### config.mk
export PLATFORM = ihp-sg13g2
export DESIGN_NAME = uart_port_responder
export DESIGN_NICKNAME = d
export VERILOG_FILES = /design/src/rtl/uart_port_responder.sv
export SDC_FILE = /design/constraint.sdc
export NUM_CORES = 1
export LEC_CHECK = 0
export BUFFER_PORTS_ARGS = -buffer_cell sg13g2_buf_2
export CORE_MARGIN = 18
export CORE_UTILIZATION = 64
export DETAILED_ROUTE_END_ITERATION = 8
export PLACE_DENSITY_LB_ADDON = 0.25
export SETUP_SLACK_MARGIN = 0.15
export SLEW_MARGIN = 15
export SYNTH_ARGS = -nofsm -noshare
export SYNTH_HDL_FRONTEND = slang
export SYNTH_SLANG_ARGS = --single-unit
### constraint.sdc
create_clock -name CLK -period 3.88 [get_ports CLK]
set_input_delay 0.194 -clock CLK [delete_from_list [all_inputs] [get_ports CLK]]
set_output_delay 0.194 -clock CLK [all_outputs]
set_load 0.01 [all_outputs]
### src/rtl/uart_port_responder.sv
// Device-side endpoint of the CPU serial port at 0xBF00: bus strobe handshake plus 8N1 UART.
// Define UART_PARITY_EN to switch both directions to 11-bit frames with even parity.
module uart_port_responder #(
  parameter int unsigned CLKS_PER_BIT = 434,
  parameter int unsigned SYNC_STAGES  = 2
) (
  input  logic       CLK,
  input  logic       RST,
  input  logic       wrn,
  input  logic       rdn,
  input  logic [7:0] data_in,
  output logic [7:0] data_out,
  output logic       data_oe,
  output logic       tbre,
  output logic       tsre,
  output logic       data_ready,
  output logic       txd,
  input  logic       rxd
);

  localparam logic [15:0] BIT_LAST  = 16'(CLKS_PER_BIT - 1);
  localparam logic [15:0] HALF_LAST = 16'(CLKS_PER_BIT / 2 - 1);

`ifdef UART_PARITY_EN
  typedef enum logic [2:0] {TX_IDLE, TX_START, TX_DATA, TX_PARITY, TX_STOP} tx_state_t;
  typedef enum logic [2:0] {RX_IDLE, RX_START, RX_DATA, RX_PARITY, RX_STOP, RX_BREAK} rx_state_t;
`else
  typedef enum logic [1:0] {TX_IDLE, TX_START, TX_DATA, TX_STOP} tx_state_t;
  typedef enum logic [2:0] {RX_IDLE, RX_START, RX_DATA, RX_STOP, RX_BREAK} rx_state_t;
`endif

  // Synchronizers, preset high so reset looks like an idle bus and line
  logic [SYNC_STAGES-1:0] wrn_sync_q, wrn_sync_d;
  logic [SYNC_STAGES-1:0] rdn_sync_q, rdn_sync_d;
  logic [SYNC_STAGES-1:0] rxd_sync_q, rxd_sync_d;
  logic wrn_dly_q, wrn_dly_d, rdn_dly_q, rdn_dly_d, rxd_dly_q, rxd_dly_d;
  logic wrn_s, rdn_s, rxd_s, wrn_rise, rdn_rise, rxd_fall;

  always_comb begin
    wrn_sync_d = {wrn_sync_q[SYNC_STAGES-2:0], wrn};
    rdn_sync_d = {rdn_sync_q[SYNC_STAGES-2:0], rdn};
    rxd_sync_d = {rxd_sync_q[SYNC_STAGES-2:0], rxd};
    wrn_s      = wrn_sync_q[SYNC_STAGES-1];
    rdn_s      = rdn_sync_q[SYNC_STAGES-1];
    rxd_s      = rxd_sync_q[SYNC_STAGES-1];
    wrn_dly_d  = wrn_s;
    rdn_dly_d  = rdn_s;
    rxd_dly_d  = rxd_s;
    wrn_rise   = wrn_s & ~wrn_dly_q;
    rdn_rise   = rdn_s & ~rdn_dly_q;
    rxd_fall   = ~rxd_s & rxd_dly_q;
  end

  always_ff @(posedge CLK or posedge RST) begin
    if (RST) begin
      wrn_sync_q <= '1;
      rdn_sync_q <= '1;
      rxd_sync_q <= '1;
      wrn_dly_q  <= 1'b1;
      rdn_dly_q  <= 1'b1;
      rxd_dly_q  <= 1'b1;
    end else begin
      wrn_sync_q <= wrn_sync_d;
      rdn_sync_q <= rdn_sync_d;
      rxd_sync_q <= rxd_sync_d;
      wrn_dly_q  <= wrn_dly_d;
      rdn_dly_q  <= rdn_dly_d;
      rxd_dly_q  <= rxd_dly_d;
    end
  end

  // Transmit path
  tx_state_t   tx_state_q, tx_state_d;
  logic [15:0] tx_cnt_q, tx_cnt_d;
  logic [2:0]  tx_bit_q, tx_bit_d;
  logic [7:0]  tx_shift_q, tx_shift_d;
  logic [7:0]  thr_q, thr_d;
  logic        tbre_q, tbre_d, txd_q, txd_d, tx_load;
`ifdef UART_PARITY_EN
  logic        tx_par_q, tx_par_d;
`endif

  always_comb begin
    tx_state_d = tx_state_q;
    tx_cnt_d   = tx_cnt_q;
    tx_bit_d   = tx_bit_q;
    tx_shift_d = tx_shift_q;
    thr_d      = thr_q;
    tbre_d     = tbre_q;
    txd_d      = txd_q;
    tx_load    = 1'b0;
`ifdef UART_PARITY_EN
    tx_par_d   = tx_par_q;
`endif
    if (wrn_rise && tbre_q) begin
      thr_d  = data_in;
      tbre_d = 1'b0;
    end
    case (tx_state_q)
      TX_IDLE: tx_load = ~tbre_q;
      TX_START:
        if (tx_cnt_q == BIT_LAST) begin
          tx_cnt_d   = '0;
          tx_bit_d   = '0;
          txd_d      = tx_shift_q[0];
          tx_state_d = TX_DATA;
        end else tx_cnt_d = tx_cnt_q + 16'd1;
      TX_DATA:
        if (tx_cnt_q == BIT_LAST) begin
          tx_cnt_d = '0;
          if (tx_bit_q == 3'd7) begin
`ifdef UART_PARITY_EN
            txd_d      = tx_par_q;
            tx_state_d = TX_PARITY;
`else
            txd_d      = 1'b1;
            tx_state_d = TX_STOP;
`endif
          end else begin
            tx_bit_d   = tx_bit_q + 3'd1;
            tx_shift_d = {1'b0, tx_shift_q[7:1]};
            txd_d      = tx_shift_q[1];
          end
        end else tx_cnt_d = tx_cnt_q + 16'd1;
`ifdef UART_PARITY_EN
      TX_PARITY:
        if (tx_cnt_q == BIT_LAST) begin
          tx_cnt_d   = '0;
          txd_d      = 1'b1;
          tx_state_d = TX_STOP;
        end else tx_cnt_d = tx_cnt_q + 16'd1;
`endif
      TX_STOP:
        if (tx_cnt_q == BIT_LAST) begin
          tx_cnt_d = '0;
          if (!tbre_q) tx_load = 1'b1;
          else tx_state_d = TX_IDLE;
        end else tx_cnt_d = tx_cnt_q + 16'd1;
      default: tx_state_d = TX_IDLE;
    endcase
    // A pending THR is pulled in from IDLE or straight out of STOP with no idle gap
    if (tx_load) begin
      tx_shift_d = thr_q;
      tbre_d     = 1'b1;
      txd_d      = 1'b0;
      tx_cnt_d   = '0;
      tx_state_d = TX_START;
`ifdef UART_PARITY_EN
      tx_par_d   = ^thr_q;
`endif
    end
  end

  always_ff @(posedge CLK or posedge RST) begin
    if (RST) begin
      tx_state_q <= TX_IDLE;
      tx_cnt_q   <= '0;
      tx_bit_q   <= '0;
      tx_shift_q <= '0;
      thr_q      <= '0;
      tbre_q     <= 1'b1;
      txd_q      <= 1'b1;
`ifdef UART_PARITY_EN
      tx_par_q   <= 1'b0;
`endif
    end else begin
      tx_state_q <= tx_state_d;
      tx_cnt_q   <= tx_cnt_d;
      tx_bit_q   <= tx_bit_d;
      tx_shift_q <= tx_shift_d;
      thr_q      <= thr_d;
      tbre_q     <= tbre_d;
      txd_q      <= txd_d;
`ifdef UART_PARITY_EN
      tx_par_q   <= tx_par_d;
`endif
    end
  end

  // Receive path
  rx_state_t   rx_state_q, rx_state_d;
  logic [15:0] rx_cnt_q, rx_cnt_d;
  logic [2:0]  rx_bit_q, rx_bit_d;
  logic [7:0]  rx_shift_q, rx_shift_d;
  logic [7:0]  rbr_q, rbr_d;
  logic        ready_q, ready_d, rx_load;
`ifdef UART_PARITY_EN
  logic        rx_perr_q, rx_perr_d;
`endif

  always_comb begin
    rx_state_d = rx_state_q;
    rx_cnt_d   = rx_cnt_q;
    rx_bit_d   = rx_bit_q;
    rx_shift_d = rx_shift_q;
    rbr_d      = rbr_q;
    ready_d    = ready_q;
    rx_load    = 1'b0;
`ifdef UART_PARITY_EN
    rx_perr_d  = rx_perr_q;
`endif
    case (rx_state_q)
      RX_IDLE:
        if (rxd_fall) begin
          rx_cnt_d   = '0;
          rx_state_d = RX_START;
        end
      RX_START:
        if (rx_cnt_q == HALF_LAST) begin
          rx_cnt_d = '0;
          rx_bit_d = '0;
`ifdef UART_PARITY_EN
          rx_perr_d = 1'b0;
`endif
          rx_state_d = rxd_s ? RX_IDLE : RX_DATA;
        end else rx_cnt_d = rx_cnt_q + 16'd1;
      RX_DATA:
        if (rx_cnt_q == BIT_LAST) begin
          rx_cnt_d   = '0;
          rx_shift_d = {rxd_s, rx_shift_q[7:1]};
          rx_bit_d   = rx_bit_q + 3'd1;
          if (rx_bit_q == 3'd7) begin
`ifdef UART_PARITY_EN
            rx_state_d = RX_PARITY;
`else
            rx_state_d = RX_STOP;
`endif
          end
        end else rx_cnt_d = rx_cnt_q + 16'd1;
`ifdef UART_PARITY_EN
      RX_PARITY:
        if (rx_cnt_q == BIT_LAST) begin
          rx_cnt_d   = '0;
          rx_perr_d  = rxd_s ^ (^rx_shift_q);
          rx_state_d = RX_STOP;
        end else rx_cnt_d = rx_cnt_q + 16'd1;
`endif
      RX_STOP:
        if (rx_cnt_q == BIT_LAST) begin
          rx_cnt_d = '0;
          if (!rxd_s) rx_state_d = RX_BREAK;
          else begin
            rx_state_d = RX_IDLE;
`ifdef UART_PARITY_EN
            rx_load    = ~rx_perr_q;
`else
            rx_load    = 1'b1;
`endif
          end
        end else rx_cnt_d = rx_cnt_q + 16'd1;
      RX_BREAK: if (rxd_s) rx_state_d = RX_IDLE;
      default:  rx_state_d = RX_IDLE;
    endcase
    // Ordering matters: a completed byte overrides a same-cycle read acknowledge
    if (rdn_rise) ready_d = 1'b0;
    if (rx_load) begin
      rbr_d   = rx_shift_q;
      ready_d = 1'b1;
    end
  end

  always_ff @(posedge CLK or posedge RST) begin
    if (RST) begin
      rx_state_q <= RX_IDLE;
      rx_cnt_q   <= '0;
      rx_bit_q   <= '0;
      rx_shift_q <= '0;
      rbr_q      <= '0;
      ready_q    <= 1'b0;
`ifdef UART_PARITY_EN
      rx_perr_q  <= 1'b0;
`endif
    end else begin
      rx_state_q <= rx_state_d;
      rx_cnt_q   <= rx_cnt_d;
      rx_bit_q   <= rx_bit_d;
      rx_shift_q <= rx_shift_d;
      rbr_q      <= rbr_d;
      ready_q    <= ready_d;
`ifdef UART_PARITY_EN
      rx_perr_q  <= rx_perr_d;
`endif
    end
  end

  assign data_out   = rbr_q;
  assign data_oe    = ~rdn_s;
  assign data_ready = ready_q;
  assign tbre       = tbre_q;
  assign tsre       = (tx_state_q == TX_IDLE);
  assign txd        = txd_q;

endmodule
* Word-level counts from Yosys, hierarchy flattened
Index checks and enable logic that the tools add are counted.
Word-level totals: input port bits 13, logic and storage cells 130, memories 0, memory bits (read-only) 0, bits in writable memories 0, register bits after elaboration 87, bits in latches 0, output and inout port bits 13
Operators by class: reductions and logical operators 23, mux-type cells 49, magnitude comparators 0, bitwise gates (word level) 8, multipliers 0, eq/ne operators 27, div/mod/pow operators 0, add/sub/neg operators 4, shift-type cells 0
Operators by type and width (number):
- $mux 16 | 6
- $pmux 16 s3 | 1
- $mux 3 | 12
- $add 16x1->16 const B | 2
- $eq 16x9->1 const B | 2
- $mux 8 | 4
- $ne 2x2->1 const B | 10
- $eq 16x8->1 const B | 1
- $ne 3x3->1 const B | 5
- $pmux 3 s5 | 1
- $mux 2 | 7
- $reduce_bool 2->1 | 7
- $mux 1 | 13
- $pmux 3 s2 | 2
- $reduce_and 6->1 | 2
- $eq 3x3->1 const B | 3
- $reduce_and 3->1 | 3
- $add 3x1->3 const B | 2
- $eq 3x2->1 const B | 2
- $pmux 2 s3 | 1
- $reduce_bool 3->1 | 2
- $not 1->1 | 5
- $eq 2x2->1 const B | 2
- $pmux 1 s2 | 2
- 11 further kinds | 14

* Longest topological paths before layout
depth after elaboration 5, depth in mapped cells 8, depth with buffers taken out 5

* Worst setup path before layout
OpenSTA, ideal clock, no wires.
path type reg2reg, start register rx_cnt_q[9], end register rbr_q[0], in the netlist data_out[0], required time 3.758 ns, cell stages (with the launch flop) 7, buffers on the path 1, library setup time 0.122 ns, arrival 1.153 ns, period minus slack after synthesis 1.275 ns, setup slack 2.605 ns, cells stage by stage dfrbpq_1 -> nor4_2 -> and4_1 -> buf_8 -> nand4_1 -> nor2_2 -> mux2_1
Between the ends: word-level cells in the longest chain between the ends 3
Ends and longest elaborated chain:
- start, declared | line 182 | logic [15:0] rx_cnt_q, rx_cnt_d;
- start signal, assigned | line 275 | rx_cnt_q <= rx_cnt_d;
- $eq 16x9->1 | line 239 | if (rx_cnt_q == BIT_LAST) begin
- $mux 1 | line 239
- $mux 1 | line 202 | case (rx_state_q)
- end signal, assigned | line 278 | rbr_q <= rbr_d;
- end, declared | line 185 | logic [7:0] rbr_q, rbr_d;
Every way passes these cells. A chain may end at the register's enable or synchronous reset.

* Worst setup path after layout
start register tx_cnt_q[6], end register tx_shift_q[7]
Between the ends: word-level cells in the longest chain between the ends 5, elaborated cells on any way between the ends 8, those cells by class eq/ne: 2; mux: 3; reduce/logical: 3
Ends and longest elaborated chain:
- start, declared | line 74 | logic [15:0] tx_cnt_q, tx_cnt_d;
- start signal, assigned | line 168 | tx_cnt_q <= tx_cnt_d;
- $eq 16x9->1 * | line 109, 134
- $mux 1 | line 134 | if (tx_cnt_q == BIT_LAST) begin
- $pmux 1 s2 | line 99 | case (tx_state_q)
- $ne 2x2->1 (no source line) or $reduce_bool 2->1 (tied branches)
- $reduce_and 3->1 (no source line)
- end signal, assigned | line 170 | tx_shift_q <= tx_shift_d;
- end, declared | line 76 | logic [7:0] tx_shift_q, tx_shift_d;
Mark *: on every way between the ends. The rest lies on a longest branch, timed or not.

==> impl_metrics.py <==
metrics = {
    "finish": {
        "drive_above_1_share_pct": 9.90,
        "antenna_cells": 0,
        "layout_common_cells": "dfrbpq_1, inv_1, nor2_1",
        "final_common_cell": "dfrbpq_1",
        "stdcell_count": 485,
        "nets": 491,
        "fillers": 511,
        "area_growth_syn_to_layout_pct": 10.1,
    },
    "global_routing": {
        "grt_pass1_vias": 3204,
        "grt_overflow_total": 0,
        "antenna_found_initial": 0,
        "grt_usage_pct": 7.70,
        "grt_pass1_wl_um": 19000,
        "grt_max_degree": 17,
    },
    "power": {
        "p_sw_w": 0.000482,
        "cellInternalPower_w": 0.00186,
        "ir_drop_mv": 4.41,
        "power_frac_comb_pct": 12.9,
        "clkPwrFrac_pct": 23.0,
        "leakage_nw": 245,
        "p_per_area_nw_per_um2": 281,
        "netSwitchingFraction_pct": 20.6,
        "pwr-share-seq_pct": 64.1,
    },
    "die": {
        "dieArea_um2": 21000,
        "die_y_um": 145,
        "io_pins": 26,
        "coreArea_um2": 11500,
        "rows": 28,
        "start_util_pct": 66.0,
        "die_w_um": 145,
        "tap_cells": 0,
    },
    "sta": {
        "drv_fanout": 1,
        "worst_pin_slew_ns": 0.398,
        "skew_ns": 0.00579,
        "slew_headroom_pct": 84.1,
        "fin_tns_setup_ns": 0,
        "maxSlewViolCount": 0,
        "finalHoldViolations": 0,
        "setup_viol": 0,
        "fin_crit_sh_pct": 44.6,
        "fin_crit_ns": 1.73,
        "rsz0062_at_grt": "false",
        "max_freq_mhz": 577,
    },
    "placed_design": {
        "dpl.hpwl_um": 8330,
        "io_buffer_count": 25,
        "gp_congestion": 0.448,
        "placedCellCount": 455,
    },
    "clocking": {
        "clock_path_buffers": 2,
        "ctsResizeCount": 0,
        "clock_latency_ns": 0.33,
        "cts_root_buffer": "buf_4",
        "cts_num_sinks": 87,
        "clkTransAtPathRegs_ns": 0.03,
        "cts_max_level": 4,
        "cts_buffers": 17,
        "cts_tree": "built",
    },
    "route": {
        "via_per_inst": 6.61,
        "drc": 0,
        "ant_nets": 0,
        "drt-total-wl_um": 11300,
        "wl_per_cell_um": 23.4,
        "first_pass_iters": 4,
        "drt-initial-drc-count": 290,
        "via_count": 3208,
    },
    "yosys": {
        "synth_warnings": 1,
        "synth_top_area_cell": "dfrbpq_1",
        "syn_avg_cell_area_um2": 18.1,
        "netlist.area_leader.share_pct": 56.3,
        "synth_cells": 418,
        "synth_area_leaders": "dfrbpq_1, mux2_1, nor2_1",
        "synth_ff_type": "dfrbpq_1",
        "synth.net_count": 431,
        "syn-cell-area_um2": 7580,
        "synth.distinct_cells": 31,
        "seq_area_frac_synth_pct": 56.3,
        "synth_seq_cells": 87,
    },
    "worst_setup_path": {
        "crit_path_max_fanout": 8,
        "path_class": "register to register",
        "max_stage_delay_ns": 0.36,
        "worst_setup_path_end_kind": "register",
        "arrival_ns": 1.95,
        "cp-start-kind": "register",
        "cp_slowest_cell": "o21ai_1",
        "crit_path_cell_trace": "nor4_2 > nand3_1 > or2_1 > o21ai_1 > buf_1 > mux2_1",
        "worstPathRequired_ns": 4.10,
    },
    "status": {
        "violations": "max-fanout violations",
        "status": "complete, but fails checks",
    },
    "hold_path": {
        "hold_path.class": "input port to register",
    },
    "job": {
        "maxCapViolations": 0,
    },
}
power by group through the flow:
stage / Sequential (W) / Combinational (W) / Clock, W
CTS: 0.00150 / 0.000301 / 0.000551
detailed placement: 0.00151 / 0.000294 / 0
global placement: 0.00151 / 0.000287 / 0
floorplan: 0.00149 / 0.000237 / 0
finish: 0.00150 / 0.000302 / 0.000540
global route: 0.00151 / 0.000346 / 0.000586
worst paths after layout:
kind / startpoint / to / slack [ns] / cells after the start
max: tx_cnt_q[6] / tx_shift_q[7] / 2.15 / 6
min: data_in[0] / thr_q[0] / 0.02 / 3
max reg2reg: tx_cnt_q[6] / tx_shift_q[7] / 2.15 / 6
min reg2reg: wrn_sync_q[0] / wrn_sync_q[1] / 0.19 / 0
max in group asynchronous: RST / tx_shift_q[6] / 2.83 / 6
min in group asynchronous: RST / data_out[1] / 0.11 / 2
worst max-delay path: cells and delay by family (launching register included):
kind	cells	cell delay [ns]
muxes	1	0.19
DFF	1	0.23
AOI/OAI and AO/OA	1	0.36
buffers and inverters	1	0.25
and+or+nand+nor	3	0.57
layout make-up:
type	count	area (µm²)	share of cell area [%]
repair buffers	55	481	5.76
clock inverters	9	49.0	0.587
clock buffers	17	392	4.70
inverters	33	180	2.15
multi-input cells	284	2980	35.7
flip-flops and latches	87	4260	51.1
state kept, by name, summed over array words and instances, names as in the netlist, 2 cells and up:
signal and cells:
data_out 8, thr_q 8, tx_shift_q 8, rx_shift_q 8, tx_state_q 2, rx_bit_q 3
rxd_sync_q 2, rx_state_q 3, rdn_sync_q 2, wrn_sync_q 2, tx_bit_q 3, rx_cnt_q 16
tx_cnt_q 16
metal layers:
| metal | up-vias | wire, µm | GRT usage, % |
|---|---|---|---|
| Metal5 | - | 0 | 0 |
| Metal4 | 0 | 437 | 0.306 |
| Metal3 | 88 | 4450 | 10.7 |
| Metal2 | 1462 | 6450 | 21.2 |
| Metal1 | 1658 | - | - |
metrics by stage:
step           instance area [µm²]  util [%]  total power [W]  worst slack [ns]  hold WS, ns
4_1_cts                       8330      72.5          0.00235              2.16      0.00821
5_1_grt                       8340      72.7          0.00245              2.00     0.000641
3_5_place_dp                  7840      68.3          0.00181              2.19        0.184
3_3_place_gp                  7840      68.3          0.00179              2.27        0.184
6_report                      8340      72.7          0.00234              2.15       0.0220
2_1_floorplan                 7580         -          0.00173              1.97        0.184
repair_timing:
item | in CTS | in global routing
endpoints found under the setup margin | 0 | 0
setup buffers | 0 | 0
hold buffers | 3 | 1
hold endpoints to repair | 3 | 1
kinds of logic (layout without fill, tap and decap cells):
logic type | count (synthesis) | after routing | synth area share [%]
buf+inv | 47 | 114 | 4.41
compound gates | 80 | 80 | 10.9
xor+xnor | 19 | 19 | 3.64
mux | 22 | 22 | 5.27
simple gates | 163 | 163 | 19.5
flops | 87 | 87 | 56.3
synthesized netlist by cell type, types with 6 or more instances:
cell,count
nor3_1,10
dfrbpq_1,87
xor2_1,14
o21ai_1,31
a21o_1,10
and2_1,8
a221oi_1,11
a21oi_1,25
nor2_1,39
nor2b_1,6
nand4_1,14
mux2_1,22
nand2_1,36
inv_1,33
buf_1,7
nand3_1,19
nor4_1,7
Note: power is estimated with default switching activity, not from simulation.
